Note: the PDK is modified. The flow below ran on IHP SG13G2 with a modified .lib file, in which the cells' delays, pin capacitances and power were randomly rescaled. The results are therefore not those of the original IHP SG13G2. The other PDK files (.lef, .gds, wire RC) are unchanged.

**config.mk**
```make
export PLATFORM = ihp-sg13g2
export DESIGN_NAME = mux4_rr_sched
export DESIGN_NICKNAME = d
export VERILOG_FILES = /design/src/rtl/mux4_sched_pkg.sv /design/src/rtl/mux4_rr_sched_rr_pick4.sv /design/src/rtl/mux4_rr_sched.sv
export SDC_FILE = /design/constraint.sdc
export NUM_CORES = 1
export LEC_CHECK = 0
export ABC_CLOCK_PERIOD_IN_PS = 1000
export CAP_MARGIN = 20
export CORE_UTILIZATION = 27
export DETAILED_ROUTE_END_ITERATION = 7
export DONT_BUFFER_PORTS = 1
export HOLD_SLACK_MARGIN = 0.1
export LIB_FILES = /design/modified/sg13g2_stdcell_typ_1p20V_25C.lib
export PLACE_DENSITY = 0.47
export SLEW_MARGIN = 20
export SYNTH_ARGS = -nofsm -noshare
export SYNTH_HDL_FRONTEND = slang
export SYNTH_HIERARCHICAL = 1
export SYNTH_SLANG_ARGS = --single-unit
```
**constraint.sdc**
```tcl
create_clock -name clk_i -period 1 [get_ports clk_i]
set_clock_uncertainty 0.05 [all_clocks]
set_input_delay 0.2 -clock clk_i [delete_from_list [all_inputs] [get_ports clk_i]]
set_output_delay 0.2 -clock clk_i [all_outputs]
set_load 0.03 [all_outputs]
```
**src/rtl/mux4_sched_pkg.sv**
```systemverilog
// Shared types and constants for the four-requester round-robin mux scheduler.
package mux4_sched_pkg;

    typedef enum logic [1:0] {
        IDLE  = 2'd0,
        GRANT = 2'd1,
        GAP   = 2'd2
    } sched_state_t;

    localparam int NUM_REQ = 4;
    localparam int SEL_W   = 2;

    function automatic logic [NUM_REQ-1:0] idx_to_onehot(input logic [SEL_W-1:0] idx);
        logic [NUM_REQ-1:0] oh;
        oh      = '0;
        oh[idx] = 1'b1;
        return oh;
    endfunction

endpackage

```
**src/rtl/mux4_rr_sched_rr_pick4.sv**
```systemverilog
// Combinational round-robin picker: first set request at or above ptr, wrapping 3 -> 0.
module rr_pick4
    import mux4_sched_pkg::*;
(
    input  logic [NUM_REQ-1:0] req_i,
    input  logic [SEL_W-1:0]   ptr_i,
    output logic               found_o,
    output logic [SEL_W-1:0]   idx_o
);

    logic [SEL_W-1:0] cand [NUM_REQ];

    genvar gi;
    generate
        for (gi = 0; gi < NUM_REQ; gi++) begin : g_cand
            assign cand[gi] = ptr_i + SEL_W'(gi);
        end
    endgenerate

    // Scan from the farthest offset down so the nearest requester wins last.
    always_comb begin
        found_o = 1'b0;
        idx_o   = ptr_i;
        for (int k = NUM_REQ - 1; k >= 0; k--) begin
            if (req_i[cand[k]]) begin
                found_o = 1'b1;
                idx_o   = cand[k];
            end
        end
    end

endmodule

```
**src/rtl/mux4_rr_sched.sv**
```systemverilog
// Round-robin scheduler sharing a 4:1 single-bit mux among four requesters,
// with bounded grant slots, a one-cycle turnaround gap and a registered mux output.
module mux4_rr_sched
    import mux4_sched_pkg::*;
#(
    parameter int HOLD_W = 4
) (
    input  logic               clk_i,
    input  logic               rst_ni,
    input  logic               ena_i,
    input  logic [NUM_REQ-1:0] req_i,
    input  logic [NUM_REQ-1:0] din_i,
    input  logic [HOLD_W-1:0]  hold_len_i,
    output logic [NUM_REQ-1:0] grant_o,
    output logic [SEL_W-1:0]   sel_o,
    output logic               mux_out_o,
    output logic               out_valid_o,
    output logic               busy_o
);

    sched_state_t       state_q;
    logic [SEL_W-1:0]   ptr_q;
    logic [SEL_W-1:0]   sel_q;
    logic [NUM_REQ-1:0] grant_q;
    logic [HOLD_W-1:0]  cnt_q;
    logic [HOLD_W-1:0]  slot_len_q;
    logic               mux_out_q;
    logic               out_valid_q;
    logic               busy_q;

    logic               pick_found;
    logic [SEL_W-1:0]   pick_idx;
    logic [HOLD_W-1:0]  slot_len_d;
    logic               slot_end;

    rr_pick4 u_pick (
        .req_i   (req_i),
        .ptr_i   (ptr_q),
        .found_o (pick_found),
        .idx_o   (pick_idx)
    );

    assign slot_len_d = (hold_len_i == '0) ? HOLD_W'(1) : hold_len_i;
    assign slot_end   = (cnt_q >= slot_len_q - HOLD_W'(1)) || !req_i[sel_q];

    always_ff @(posedge clk_i or negedge rst_ni) begin
        if (!rst_ni) begin
            state_q     <= IDLE;
            ptr_q       <= '0;
            sel_q       <= '0;
            grant_q     <= '0;
            cnt_q       <= '0;
            slot_len_q  <= HOLD_W'(1);
            mux_out_q   <= 1'b0;
            out_valid_q <= 1'b0;
            busy_q      <= 1'b0;
        end else if (ena_i) begin
            // Output stage follows the registered grant, so data lags grant by one cycle.
            mux_out_q   <= (grant_q != '0) ? din_i[sel_q] : 1'b0;
            out_valid_q <= (grant_q != '0);

            case (state_q)
                IDLE, GAP: begin
                    if (pick_found) begin
                        state_q    <= GRANT;
                        grant_q    <= idx_to_onehot(pick_idx);
                        sel_q      <= pick_idx;
                        slot_len_q <= slot_len_d;
                        cnt_q      <= '0;
                        busy_q     <= 1'b1;
                    end else begin
                        state_q <= IDLE;
                    end
                end
                GRANT: begin
                    if (cnt_q != '1) begin
                        cnt_q <= cnt_q + HOLD_W'(1);
                    end
                    if (slot_end) begin
                        state_q <= GAP;
                        grant_q <= '0;
                        ptr_q   <= sel_q + SEL_W'(1);
                        busy_q  <= 1'b0;
                    end
                end
                default: begin
                    state_q <= IDLE;
                    grant_q <= '0;
                    busy_q  <= 1'b0;
                end
            endcase
        end
    end

    assign grant_o     = grant_q;
    assign sel_o       = sel_q;
    assign mux_out_o   = mux_out_q;
    assign out_valid_o = out_valid_q;
    assign busy_o      = busy_q;

endmodule
```
**ihp-sg13g2_excerpts/config.mk**
```make
# From ihp-sg13g2/config.mk (excerpt)
# The design's config.mk overrides what is set with ?=.
export DONT_USE_CELLS += \
sg13g2_lgcp_1 \
sg13g2_sighold \
sg13g2_slgcp_1 \
sg13g2_dfrbp_2
export CORE_MARGIN ?= 17.5
export PLACE_DENSITY ?= 0.65
export MIN_ROUTING_LAYER    ?= Metal2
export MAX_ROUTING_LAYER    ?= Metal5
```
**ihp-sg13g2_excerpts/tech.lef**
```lef
# From ihp-sg13g2/lef/sg13g2_tech.lef (excerpt)
LAYER Metal1
  TYPE ROUTING ;
  DIRECTION HORIZONTAL ;
  PITCH 0.42 ;
  WIDTH 0.16 ;
END Metal1
LAYER Metal2
  TYPE ROUTING ;
  DIRECTION VERTICAL ;
  PITCH 0.48 ;
  WIDTH 0.20 ;
END Metal2
LAYER Metal3
  TYPE ROUTING ;
  DIRECTION HORIZONTAL ;
  PITCH 0.42 ;
  WIDTH 0.20 ;
END Metal3
LAYER Metal4
  TYPE ROUTING ;
  DIRECTION VERTICAL ;
  PITCH 0.48 ;
  WIDTH 0.20 ;
END Metal4
LAYER Metal5
  TYPE ROUTING ;
  DIRECTION HORIZONTAL ;
  PITCH 0.42 ;
  WIDTH 0.20 ;
END Metal5
# From ihp-sg13g2/lef/sg13g2_stdcell.lef (excerpt)
SITE CoreSite
  CLASS CORE ;
  SIZE 0.48 BY 3.78 ;
END CoreSite
```
**ihp-sg13g2_excerpts/setRC.tcl**
```tcl
# From ihp-sg13g2/setRC.tcl (excerpt)
# kohm/um and pF/um, for estimates until the routed wires are extracted.
set_layer_rc -layer Metal2 -resistance 2.53519E-03 -capacitance 1.69121E-04
set_layer_rc -layer Metal3 -resistance 1.54329E-03 -capacitance 1.82832E-04
set_layer_rc -layer Metal4 -resistance 6.31424E-04 -capacitance 1.66454E-04
set_layer_rc -layer Metal5 -resistance 6.84051E-04 -capacitance 8.57431E-05
set_wire_rc -signal -resistance 2.07259E-03 -capacitance 1.73072E-04
set_wire_rc -clock -resistance 2.48603E-03 -capacitance 1.44812E-04
```
**ihp-sg13g2_excerpts/modified/cells.lib**
```liberty
/* modified .lib (not the original values) */
/* An excerpt, not the whole library; the values are the modified ones that the flow read. Cells:
   for some kinds of gate, the type with the most total area after synthesis (run 1). It also covers
   part of the worst setup path after layout (run 1). Delay tables are given for some arcs of that
   path, cut to the rows and columns near its slews and loads. Where several tables fit an arc's
   edges, the slowest sets its delay; tables that set no delay on this path are left out. The other
   tables are samples, cut to their first index points. Other cells, attributes and tables are
   omitted. */
/* /design/modified/sg13g2_stdcell_typ_1p20V_25C.lib (modified) */
library (sg13g2_stdcell_typ_1p20V_25C) {
  delay_model : table_lookup;
  capacitive_load_unit (1,pf);
  leakage_power_unit : "1pW";
  time_unit : "1ns";
  voltage_unit : "1V";
  input_threshold_pct_fall : 50;
  input_threshold_pct_rise : 50;
  nom_voltage : 1.2;
  output_threshold_pct_fall : 50;
  output_threshold_pct_rise : 50;
  slew_lower_threshold_pct_fall : 20;
  slew_lower_threshold_pct_rise : 20;
  slew_upper_threshold_pct_fall : 80;
  slew_upper_threshold_pct_rise : 80;
  power_lut_template (POWER_7x7ds1) {
    variable_1 : input_transition_time;
    variable_2 : total_output_net_capacitance;
  }
  lu_table_template (TIMING_DELAY_7x7ds1) {
    variable_1 : input_net_transition;
    variable_2 : total_output_net_capacitance;
  }
  power_lut_template (passive_POWER_7x1ds1) {
    variable_1 : input_transition_time;
  }
  cell (sg13g2_a21o_2) {
    area : 14.5152;
    pin (X) {
      direction : "output";
      function : "((A1*A2)+B1)";
      timing () {
        related_pin : "A2";
        timing_sense : positive_unate;
        timing_type : combinational;
        when : "!B1";
        cell_fall (TIMING_DELAY_7x7ds1) {
          index_1 ("0.0186, 0.0966, 0.174");
          index_2 ("0.001, 0.0468");
          values ( \
            "0.123172, 0.199028", \
            "0.15459, 0.230504", \
            "0.178285, 0.255468" \
          );
        }
      }
    }
    pin (A1) {
      direction : "input";
      capacitance : 0.00379734;
    }
    pin (A2) {
      direction : "input";
      capacitance : 0.00378902;
    }
    pin (B1) {
      direction : "input";
      capacitance : 0.00360057;
    }
  }
  cell (sg13g2_a22oi_1) {
    area : 10.8486;
    cell_leakage_power : 151.363;
    pin (Y) {
      direction : "output";
      function : "!((A1*A2)+(B1*B2))";
    }
    pin (A1) {
      direction : "input";
      capacitance : 0.00406573;
    }
    pin (A2) {
      direction : "input";
      capacitance : 0.00405535;
    }
    pin (B1) {
      direction : "input";
      capacitance : 0.00397961;
    }
    pin (B2) {
      direction : "input";
      capacitance : 0.00395016;
    }
  }
  cell (sg13g2_and3_1) {
    area : 12.7008;
    cell_leakage_power : 153.995;
    pin (X) {
      direction : "output";
      function : "(A*B*C)";
      timing () {
        related_pin : "A";
        timing_sense : positive_unate;
        timing_type : combinational;
        cell_rise (TIMING_DELAY_7x7ds1) {
          index_1 ("0.0186, 0.0966, 0.174");
          index_2 ("0.001, 0.0234");
          values ( \
            "0.0854054, 0.157233", \
            "0.115615, 0.187927", \
            "0.137607, 0.211377" \
          );
        }
      }
    }
    pin (A) {
      direction : "input";
      capacitance : 0.00309358;
    }
    pin (B) {
      direction : "input";
      capacitance : 0.00306758;
    }
    pin (C) {
      direction : "input";
      capacitance : 0.00307743;
    }
  }
  cell (sg13g2_buf_8) {
    area : 23.5872;
    cell_leakage_power : 997.474;
    pin (X) {
      direction : "output";
      function : "A";
      timing () {
        related_pin : "A";
        timing_sense : positive_unate;
        timing_type : combinational;
        cell_rise (TIMING_DELAY_7x7ds1) {
          index_1 ("0.0186, 0.0966");
          index_2 ("0.001, 0.1872");
          values ( \
            "0.0335222, 0.0772266", \
            "0.0562071, 0.100617" \
          );
        }
      }
    }
    pin (A) {
      direction : "input";
      capacitance : 0.0106216;
    }
  }
  cell (sg13g2_dfrbpq_1) {
    area : 48.9888;
    cell_leakage_power : 847.457;
    pin (Q) {
      direction : "output";
      function : "IQ";
      timing () {
        related_pin : "CLK";
        timing_sense : non_unate;
        timing_type : rising_edge;
        cell_fall (TIMING_DELAY_7x7ds1) {
          index_1 ("0.0186, 0.0966, 0.174");
          index_2 ("0.0234, 0.039");
          values ( \
            "0.125471, 0.146239", \
            "0.148112, 0.168962", \
            "0.163264, 0.184091" \
          );
        }
      }
    }
    pin (CLK) {
      direction : "input";
      capacitance : 0.00335131;
      internal_power () {
        rise_power (passive_POWER_7x1ds1) {
          index_1 ("0.0186, 0.0966");
          values ( \
            "0.0202156, 0.0195087" \
          );
        }
      }
    }
    pin (D) {
      direction : "input";
      capacitance : 0.00171774;
    }
    pin (RESET_B) {
      direction : "input";
      capacitance : 0.00615486;
    }
    ff (IQ,IQN) {
      clear : "RESET_B'";
      clocked_on : "CLK";
      next_state : "D";
    }
  }
  cell (sg13g2_inv_1) {
    area : 5.4432;
    cell_leakage_power : 64.2633;
    pin (Y) {
      direction : "output";
      function : "!(A)";
      timing () {
        related_pin : "A";
        timing_sense : negative_unate;
        timing_type : combinational;
        cell_rise (TIMING_DELAY_7x7ds1) {
          index_1 ("0.0186, 0.0966, 0.174");
          index_2 ("0.001, 0.0234, 0.039");
          values ( \
            "0.0189195, 0.0781051, 0.117886", \
            "0.0366467, 0.117189, 0.158555", \
            "0.0455026, 0.148148, 0.194338" \
          );
        }
      }
    }
    pin (A) {
      direction : "input";
      capacitance : 0.00252336;
    }
  }
  cell (sg13g2_mux2_1) {
    area : 18.144;
    cell_leakage_power : 256.193;
    pin (X) {
      direction : "output";
      function : "(!S*A0)+(S*A1)";
      timing () {
        related_pin : "A0";
        timing_sense : positive_unate;
        timing_type : combinational;
        cell_rise (TIMING_DELAY_7x7ds1) {
          index_1 ("0.0186, 0.0966, 0.174");
          index_2 ("0.001, 0.0234");
          values ( \
            "0.0443246, 0.0839456", \
            "0.0642493, 0.104057", \
            "0.0778078, 0.118117" \
          );
        }
      }
      internal_power () {
        related_pin : "S";
        rise_power (POWER_7x7ds1) {
          index_1 ("0.0186, 0.0966, 0.174");
          index_2 ("0.001, 0.0234");
          values ( \
            "0.0134336, 0.0139969", \
            "0.0132984, 0.0138332", \
            "0.0132523, 0.0136822" \
          );
        }
      }
    }
    pin (A0) {
      direction : "input";
      capacitance : 0.00342008;
    }
    pin (A1) {
      direction : "input";
      capacitance : 0.00354807;
    }
    pin (S) {
      direction : "input";
      capacitance : 0.00621188;
    }
  }
  cell (sg13g2_nand4_1) {
    area : 10.8864;
    cell_leakage_power : 93.4032;
    pin (Y) {
      direction : "output";
      function : "!(A*B*C*D)";
      timing () {
        related_pin : "A";
        timing_sense : negative_unate;
        timing_type : combinational;
        cell_rise (TIMING_DELAY_7x7ds1) {
          index_1 ("0.0186, 0.0966");
          index_2 ("0.001, 0.0234");
          values ( \
            "0.0188055, 0.0626192", \
            "0.0362425, 0.0924586" \
          );
        }
      }
    }
    pin (A) {
      direction : "input";
      capacitance : 0.00367492;
    }
    pin (B) {
      direction : "input";
      capacitance : 0.00385324;
    }
    pin (C) {
      direction : "input";
      capacitance : 0.00387721;
    }
    pin (D) {
      direction : "input";
      capacitance : 0.00383916;
    }
  }
  cell (sg13g2_nor2b_1) {
    area : 9.072;
    cell_leakage_power : 272.239;
    pin (Y) {
      direction : "output";
      function : "!(A+!B_N)";
      timing () {
        related_pin : "A";
        timing_sense : negative_unate;
        timing_type : combinational;
        cell_rise (TIMING_DELAY_7x7ds1) {
          index_1 ("0.0186, 0.0966");
          index_2 ("0.001, 0.0234, 0.039");
          values ( \
            "0.0247254, 0.117662, 0.180779", \
            "0.0407779, 0.142352, 0.20555" \
          );
        }
      }
    }
    pin (A) {
      direction : "input";
      capacitance : 0.00353741;
    }
    pin (B_N) {
      direction : "input";
      capacitance : 0.00274178;
    }
  }
  cell (sg13g2_o21ai_1) {
    area : 9.072;
    cell_leakage_power : 127.906;
    pin (Y) {
      direction : "output";
      function : "!((A1+A2)*B1)";
      timing () {
        related_pin : "A2";
        timing_sense : negative_unate;
        timing_type : combinational;
        cell_rise (TIMING_DELAY_7x7ds1) {
          index_1 ("0.0186, 0.0966, 0.174");
          index_2 ("0.001, 0.0234, 0.039");
          values ( \
            "0.0543899, 0.201219, 0.301074", \
            "0.0817446, 0.234353, 0.334536", \
            "0.100944, 0.266719, 0.36731" \
          );
        }
      }
      timing () {
        related_pin : "B1";
        timing_sense : negative_unate;
        timing_type : combinational;
        when : "(!A1 * A2)";
        cell_fall (TIMING_DELAY_7x7ds1) {
          index_1 ("0.0966, 0.174");
          index_2 ("0.001, 0.0234, 0.039");
          values ( \
            "0.0477264, 0.153362, 0.214026", \
            "0.0579915, 0.184752, 0.249532" \
          );
        }
      }
      internal_power () {
        related_pin : "B1";
        rise_power (POWER_7x7ds1) {
          index_1 ("0.0186, 0.0966");
          index_2 ("0.001, 0.0234, 0.039");
          values ( \
            "0.0021922, 0.00285698, 0.00284711", \
            "0.00199367, 0.00255146, 0.0026019" \
          );
        }
      }
    }
    pin (A1) {
      direction : "input";
      capacitance : 0.00384357;
    }
    pin (A2) {
      direction : "input";
      capacitance : 0.00380828;
    }
    pin (B1) {
      direction : "input";
      capacitance : 0.00365898;
    }
  }
  cell (sg13g2_or2_1) {
    area : 9.072;
    cell_leakage_power : 182.683;
    pin (X) {
      direction : "output";
      function : "(A+B)";
      timing () {
        related_pin : "A";
        timing_sense : positive_unate;
        timing_type : combinational;
        cell_rise (TIMING_DELAY_7x7ds1) {
          index_1 ("0.0186, 0.0966, 0.174");
          index_2 ("0.001, 0.0234, 0.039");
          values ( \
            "0.0450934, 0.0978728, 0.132619", \
            "0.0748243, 0.128022, 0.162811", \
            "0.0939976, 0.147891, 0.182647" \
          );
        }
      }
    }
    pin (A) {
      direction : "input";
      capacitance : 0.002765;
    }
    pin (B) {
      direction : "input";
      capacitance : 0.00257277;
    }
  }
  cell (sg13g2_xor2_1) {
    area : 14.5152;
    cell_leakage_power : 197.754;
    pin (X) {
      direction : "output";
      function : "(A^B)";
      timing () {
        related_pin : "A";
        timing_sense : positive_unate;
        timing_type : combinational;
        when : "!B";
        cell_fall (TIMING_DELAY_7x7ds1) {
          index_1 ("0.0186, 0.0966");
          index_2 ("0.001, 0.0234, 0.039");
          values ( \
            "0.056977, 0.0969735, 0.119993", \
            "0.0757783, 0.116434, 0.139567" \
          );
        }
      }
    }
    pin (A) {
      direction : "input";
      capacitance : 0.00689432;
    }
    pin (B) {
      direction : "input";
      capacitance : 0.00616273;
    }
  }
}
```
Results with the modified .lib:
# ---- The excerpt's cells in the synthesized netlist (run 1)
# cell count area_um2
set synth_cell_usage {}
lappend synth_cell_usage {dfrbpq_1 21 1028.8}
lappend synth_cell_usage {o21ai_1 20 181.4}
lappend synth_cell_usage {mux2_1 6 108.9}
lappend synth_cell_usage {inv_1 12 65.3}
lappend synth_cell_usage {nand4_1 6 65.3}
lappend synth_cell_usage {nor2b_1 6 54.4}
lappend synth_cell_usage {a22oi_1 5 54.2}
lappend synth_cell_usage {buf_8 2 47.2}
lappend synth_cell_usage {xor2_1 2 29.0}
lappend synth_cell_usage {or2_1 3 27.2}
lappend synth_cell_usage {and3_1 2 25.4}
lappend synth_cell_usage {a21o_2 1 14.5}
lappend synth_cell_usage {{types not in the excerpt (17)} 42 475.4}
lappend synth_cell_usage {total 128 2177.1}

# ---- Cell delays on the worst setup path of the routed design (run 1)
# With extracted wires. A load is pins plus wire; the timer also models wire resistance, so a delay can differ from the table's value at that load.
dict set report layout_path_start {
  kind {reg2reg}
  launch_clock_arrival_ns 0.1118
}
# cell arc edges wire_delay_in_ns in_slew_ns load_cap_pF cell_delay_ns t_out_ns
set layout_arcs {}
lappend layout_arcs {dfrbpq_1 {CLK -> Q} {rise -> fall} 0.0000 0.0279 0.0326 0.1399 0.2518}
lappend layout_arcs {xor2_1 {A -> X} {fall -> fall} 0.0007 0.0632 0.0043 0.0736 0.3261}
lappend layout_arcs {a221oi_1 {A2 -> Y} {fall -> rise} 0.0000 0.0350 0.0048 0.1560 0.4821}
lappend layout_arcs {o21ai_1 {B1 -> Y} {rise -> fall} 0.0000 0.1264 0.0107 0.1008 0.5829}
lappend layout_arcs {a21o_2 {A2 -> X} {fall -> fall} 0.0001 0.0816 0.0356 0.2054 0.7884}
lappend layout_arcs {o21ai_1 {A2 -> Y} {fall -> rise} 0.0008 0.0793 0.0044 0.0988 0.8881}
dict set report layout_capture {
  arrival_ns 0.8881
  required_ns 0.9830
  path_slack_ns 0.0948
}

Results with the modified .lib:
==> flow_metrics.env, run 1 <==
export IMPL_worstHoldStart="ena_i"
export IMPL_yosys_area_top_type="dfrbpq_1"
export IMPL_power_density_nw_per_um2=2160
export IMPL_cts_tree="built"
export IMPL_overflow=0
export IMPL_crit_path_start_kind="register"
export IMPL_rrSetupSlack_ps=90
export IMPL_drc_errors=0
export IMPL_status="completed"
export IMPL_worstPathMaxFanout=7
export IMPL_drt_pass1_iter_count=4
export IMPL_combinationalPowerShare_pct=25.4
export IMPL_p_sw_mw=1.18
export IMPL_antenna_found_initial=0
export IMPL_track_usage_pct=3.90
export IMPL_r2r_end="grant_o[3]"
export IMPL_fp_row_count=23
export IMPL_hold_path_class="input pin to register"
export IMPL_via_count=970
export IMPL_path_clk_slew_ps=30
export IMPL_fin_crit_sh_pct=90.5
export IMPL_clock_sinks=21
export IMPL_postSynthCellCount=128
export IMPL_die_area_sq_um=15600
export IMPL_fp_dieH_um=125
export IMPL_synth_nets=143
export IMPL_drtIter0Drc=78
export IMPL_syn_to_final_growth_pct=8.58
export IMPL_ys_top_cells_by_area="dfrbpq_1 47%, o21ai_1 8.3%, mux2_1 5.0%"
export IMPL_p_seq_share_pct=65.0
export IMPL_grt_max_degree=22
export IMPL_worst_skew_pair_late_latency_ps=110
export IMPL_drv_slew=0
export IMPL_synth_top_area_share_pct=47.3
export IMPL_vias_per_cell=6.60
export IMPL_crit_start="slot_len_q[1]"
export IMPL_cp_slowest_cell="a21o_2"
export IMPL_dp_hpwl_um=3130
export IMPL_io_pins=24
export IMPL_peakVddDrop_uv=14900
export IMPL_hold_depth=1
export IMPL_hold_viol_final=0
export IMPL_p_sw_share_pct=23.2
export IMPL_cp_cell_sequence="xor2_1 -> a221oi_1 -> o21ai_1 -> a21o_2 -> o21ai_1"
export IMPL_worst_slew_pin_slew_ps=185
export IMPL_fillers=528
export IMPL_yosysWarnings=4
export IMPL_synthDistinctLibCells=29
export IMPL_max_freq_mhz=1100
export IMPL_synth_area_per_cell_sq_um=17.0
export IMPL_drv_fanout=0
export IMPL_setup_viol=0
export IMPL_gp_congestion=0.519
export IMPL_cts_root_buf="buf_4"
export IMPL_htree_num_levels=2
export IMPL_tap_cells=0
export IMPL_cp_common_cell="o21ai_1"
export IMPL_nNetsFinal=161
export IMPL_end_kind="register"
export IMPL_fin_crit_ps=905
export IMPL_initial_utilization_pct=28.1
export IMPL_grt_pass1_vias=996
export IMPL_internal_power_mw=3.92
export IMPL_reg2reg_depth=5
export IMPL_critPathArrivalTime_ps=890
export IMPL_antenna_left=0
export IMPL_grt_pass1_wl_um=6550
export IMPL_ys_seq_area_share_pct=47.3
export IMPL_wirelength_um=4230
export IMPL_portBuffers=0
export IMPL_hold_end="mux_out_o"
export IMPL_syn_cell_area_sq_um=2180
export IMPL_tns_ps=0
export IMPL_core_area_sq_um=7760
export IMPL_postCtsSetupBuffers=0
export IMPL_antenna_cells=0
export IMPL_wl_per_cell_um=28.8
export IMPL_slowest_delay_ps=210
export IMPL_crit_required_ps=980
export IMPL_cts_buffers=5
export IMPL_cap_viol_max_count=0
export IMPL_final_core_util_pct=30.5
export IMPL_crit_type="register to register"
export IMPL_synth_seq_cells=21
export IMPL_timing_rr_start="slot_len_q[1]"
export IMPL_rsz0062_at_grt="no"
export IMPL_clock_power_share_pct=9.7
export IMPL_relSlewSlack_pct=92.6
export IMPL_dieWidth_um=125
export IMPL_drive_above_1_share_pct=11.6
export IMPL_cts_buffer_depth=2
export IMPL_p_leak_nw=492
## through the flow
stage               cell area, sq um  power (mW)  instances  setup WS [ps]  hold WS [ps]
CTS                             2320        5.11        144           83.7           102
detailed placement              2200        4.62        135           20.6           152
finish                          2360        5.10        147           94.8           105
floorplan                       2180        4.39        128          -9.94           137
global placement                2200        4.60        135           51.3           148
global route                    2360        5.32        147           26.3           102
## logic make-up (layout without fill, tap and decap cells)
logic type             Yosys count  after routing  share of synthesized area, %
AO/OA/AOI/OAI                   35             35                          16.3
XOR/XNOR                         2              2                          1.33
buffers and inverters           14             33                          5.17
flip-flops                      21             21                          47.3
multiplexers                     8              8                          8.50
AND/OR/NAND/NOR                 48             48                          21.4
## timing repair
item / in CTS / in global routing
resized for setup: 0 / 0
hold endpoints to repair: 1 / 8
hold buffers: 1 / 3
## critical path: cells and delay by family, from the launching register on
kind / cells / cell delay [ps]
AOI/OAI and AO/OA: 4 / 570
xor gates and xnor gates: 1 / 70
DFF: 1 / 140
## layer usage
metal   up-vias  track usage (%)  wire length [um]
Metal2      441             9.69              2180
Metal1      519                -                 -
Metal5        -                0                 0
Metal4        0                0                45
Metal3       10             6.33              2000
## power by group through the flow
stage	Combinational, mW	Sequential, mW	Clock (mW)
after floorplan	1.05	3.34	0
after global placement	1.27	3.34	0
after detailed placement	1.27	3.34	0
after CTS	1.28	3.33	0.502
after global routing	1.42	3.36	0.540
final	1.29	3.31	0.493
## sequential cells by signal (all words and copies together) (netlist names)
register,cells
cnt_q,4
grant_o,4
slot_len_q,4
ptr_q,2
sel_o,2
state_q,2
busy_o,1
mux_out_o,1
out_valid_o,1
## cell type report
type	instances	area (sq um)	share of cell area, %
multi-input cells	93	1040	44.0
flip-flops and latches	21	1030	43.5
repair buffers	13	131	5.53
clock buffers	8	99.8	4.22
inverters	12	65.3	2.76
## layout by cell type, fill, tap and decap left out, types with 2 or more instances in the layout
cell type / instances
buf_1: 9
and2_2: 2
nand2_1: 5
buf_4: 5
buf_2: 3
inv_1: 12
a21oi_1: 4
a221oi_1: 2
nand3b_1: 2
nand3_1: 5
xor2_1: 2
a21o_1: 2
mux4_1: 2
dfrbpq_1: 21
o21ai_1: 20
nor3_1: 2
nand4_1: 6
or2_1: 3
mux2_1: 6
nor2_2: 2
a22oi_1: 5
nor2b_1: 6
dlygate4sd3_1: 4
nor2_1: 3
and3_1: 2
nand2b_1: 6
## cell usage after synthesis, drive strengths merged
cell type and n:
a22oi 5, dfrbpq 21, buf 2, inv 12, nor2 5, or3 1
and4 1, nor2b 7, mux2 6, nand2b 6, xor2 2, and2 2
a21oi 5, a21o 3, nor3 2, a221oi 2, nand4 6, nand3b 2
o21ai 20, nand3 5, or2 4, nand2 5, and3 2, mux4 2
## worst max path at each step
stage                     cells after the start  slack [ps]    endpoint
after floorplan                               7         -10  grant_o[1]
after global placement                        7          50  grant_o[3]
after detailed placement                      7          20  grant_o[3]
after CTS                                     5          80  grant_o[3]
after global routing                          5          30  grant_o[3]
final                                         5          90  grant_o[3]
(Power assumes the default switching activity.)
==> run 2, diff against run 1 <==
Settings changed: CELL_PAD_IN_SITES_DETAIL_PLACEMENT set to 1, CELL_PAD_IN_SITES_GLOBAL_PLACEMENT set to 1, CORE_ASPECT_RATIO set to 2, GPL_TIMING_DRIVEN set to 0, PLACE_DENSITY 0.47 to 0.56.
Results with the modified .lib:
==> run 2 against run 1 <==
Core utilization is 1.2 points higher; flip-flop and latch count stayed put; sequential share of layout area is 2.0 points lower; sequential power is 4% higher.
==> flow_metrics.env, run 2 (synthesis results as in run 1) <==
export IMPL_p_leak_nw=474
export IMPL_syn_to_final_growth_pct=14.1
export IMPL_dp_slack_ps=-281
export IMPL_worstPathMaxFanout=8
export IMPL_timing_hold_ws_ps=97.9
export IMPL_antenna_left=0
export IMPL_drive_above_1_share_pct=14.3
export IMPL_antenna_cells=0
export IMPL_antenna_found_initial=0
export IMPL_final_cells=154
export IMPL_io_pins=24
export IMPL_rsz0062_at_grt="yes"
export IMPL_cap_viol_max_count=0
export IMPL_slowest_delay_ps=120
export IMPL_grt_pass1_vias=1024
export IMPL_cp_slowest_cell="o21ai_1"
export IMPL_peakVddDrop_uv=12100
export IMPL_relSlewSlack_pct=92.8
export IMPL_wirelength_um=4980
export IMPL_core_area_sq_um=7840
export IMPL_grt_max_degree=22
export IMPL_use_metal3_pct=5.05
export IMPL_drc_errors=0
export IMPL_cts_buffers=5
export IMPL_wl_per_cell_um=32.3
export IMPL_cts_tree="built"
export IMPL_fin_crit_sh_pct=93.6
export IMPL_worst_skew_pair_late_latency_ps=110
export IMPL_crit_type="input pin to register"
export IMPL_end_kind="register"
export IMPL_dieWidth_um=98.5
export IMPL_worst_slack_ps=63.8
export IMPL_die_area_sq_um=16000
export IMPL_cp_cell_sequence="or2_1 -> nand2b_1 -> o21ai_1 -> or2_2 -> buf_8 -> buf_1 -> nor2_2 -> a22oi_1 -> o21ai_1"
export IMPL_vias_per_cell=6.60
export IMPL_max_freq_mhz=1070
export IMPL_fp_row_count=33
export IMPL_hold_viol_final=0
export IMPL_fillers=570
export IMPL_critPathArrivalTime_ps=930
export IMPL_tap_cells=0
export IMPL_layout_common_cells="20 x o21ai_1, 20 x dfrbpq_1, 12 x inv_1"
export IMPL_drtIter0Drc=70
export IMPL_metal2_usage_pct=13.8
export IMPL_grt_pass1_wl_um=7330
export IMPL_cp_common_cell="o21ai_1"
export IMPL_cts_root_buf="buf_4"
export IMPL_worst_slew_pin_slew_ps=181
export IMPL_fp_dieH_um=162
export IMPL_drv_fanout=0
export IMPL_fin_crit_ps=936
export IMPL_finalInstanceArea_sq_um=2480
export IMPL_clock_sinks=21
export IMPL_nNetsFinal=168
export IMPL_ff_latch_area_sq_um=1030
export IMPL_htree_num_levels=2
export IMPL_dp_cells=130
export IMPL_path_clk_slew_ps=30
export IMPL_crit_required_ps=990
export IMPL_busiest_layer="Metal2"
export IMPL_track_usage_pct=4.48
export IMPL_rrSetupSlack_ps=70
export IMPL_drv_slew=0
export IMPL_overflow=0
export IMPL_via_count=1017
export IMPL_portBuffers=0
export IMPL_status="completed"
export IMPL_metal4_usage_pct=0.121
export IMPL_dp_hpwl_um=3690
export IMPL_initial_utilization_pct=27.8
export IMPL_gp_congestion=0.454
export IMPL_setup_viol=0
export IMPL_drt_pass1_iter_count=4
export IMPL_cts_buffer_depth=2
export IMPL_hold_path_class="input pin to async pin"
export IMPL_reg2reg_depth=6
export IMPL_post_dp_cell_area_sq_um=2200
export IMPL_crit_path_start_kind="input pin"
export IMPL_power_density_nw_per_um2=2140
export IMPL_multi_input_area_sq_um=1040
run 2: stage by stage:
stage / TNS [ps] / util, % / power (mW)
2_1_floorplan: -38.0 / - / 4.39
3_3_place_gp: -1240 / 27.8 / 4.63
6_report: 0 / 31.7 / 5.32
4_1_cts: 0 / 29.9 / 5.22
3_5_place_dp: -2660 / 28.0 / 4.68
5_1_grt: -13.1 / 31.7 / 5.55
run 2: final cells by class:
class	instances	share of cell area [%]
buffer	1	0.950
clock buffer	8	4.02
inverter	12	2.63
multi-input combinational	93	41.9
sequential	21	41.5
timing repair buffer	19	9.06
run 2: worst paths after layout:
kind / startpoint / to
setup / recovery: req_i[1] / grant_o[0]
hold / removal: rst_ni / state_q[0]
setup reg to reg: cnt_q[0] / grant_o[2]
hold reg to reg: ptr_q[0] / ptr_q[0]
max in group asynchronous: rst_ni / slot_len_q[3]
min in group clk_i: ena_i / mux_out_o
run 2: where the power goes:
group	internal, mW	switching [mW]
clock network	0.262	0.223
registers	2.98	0.448
logic	0.819	0.586
total	4.06	1.26
run 2: repair_timing:
item,in CTS,in global routing
setup buffers,4,8
hold endpoints to repair,1,7
pin swaps,3,6
endpoints found under the setup margin,16,9
hold buffers,1,4
resized for setup,1,4
run 2: critical path, delay by kind of cell:
kind / cells / cell delay [ps]
and+or+nand+nor: 4 / 310
AOI/OAI and AO/OA: 3 / 260
buffers and inverters: 2 / 160
run 2: per-layer routing:
layer,vias to the layer above,wire [um]
Metal2,474,3320
Metal4,0,120
Metal1,531,-
Metal5,-,0
Metal3,12,1540
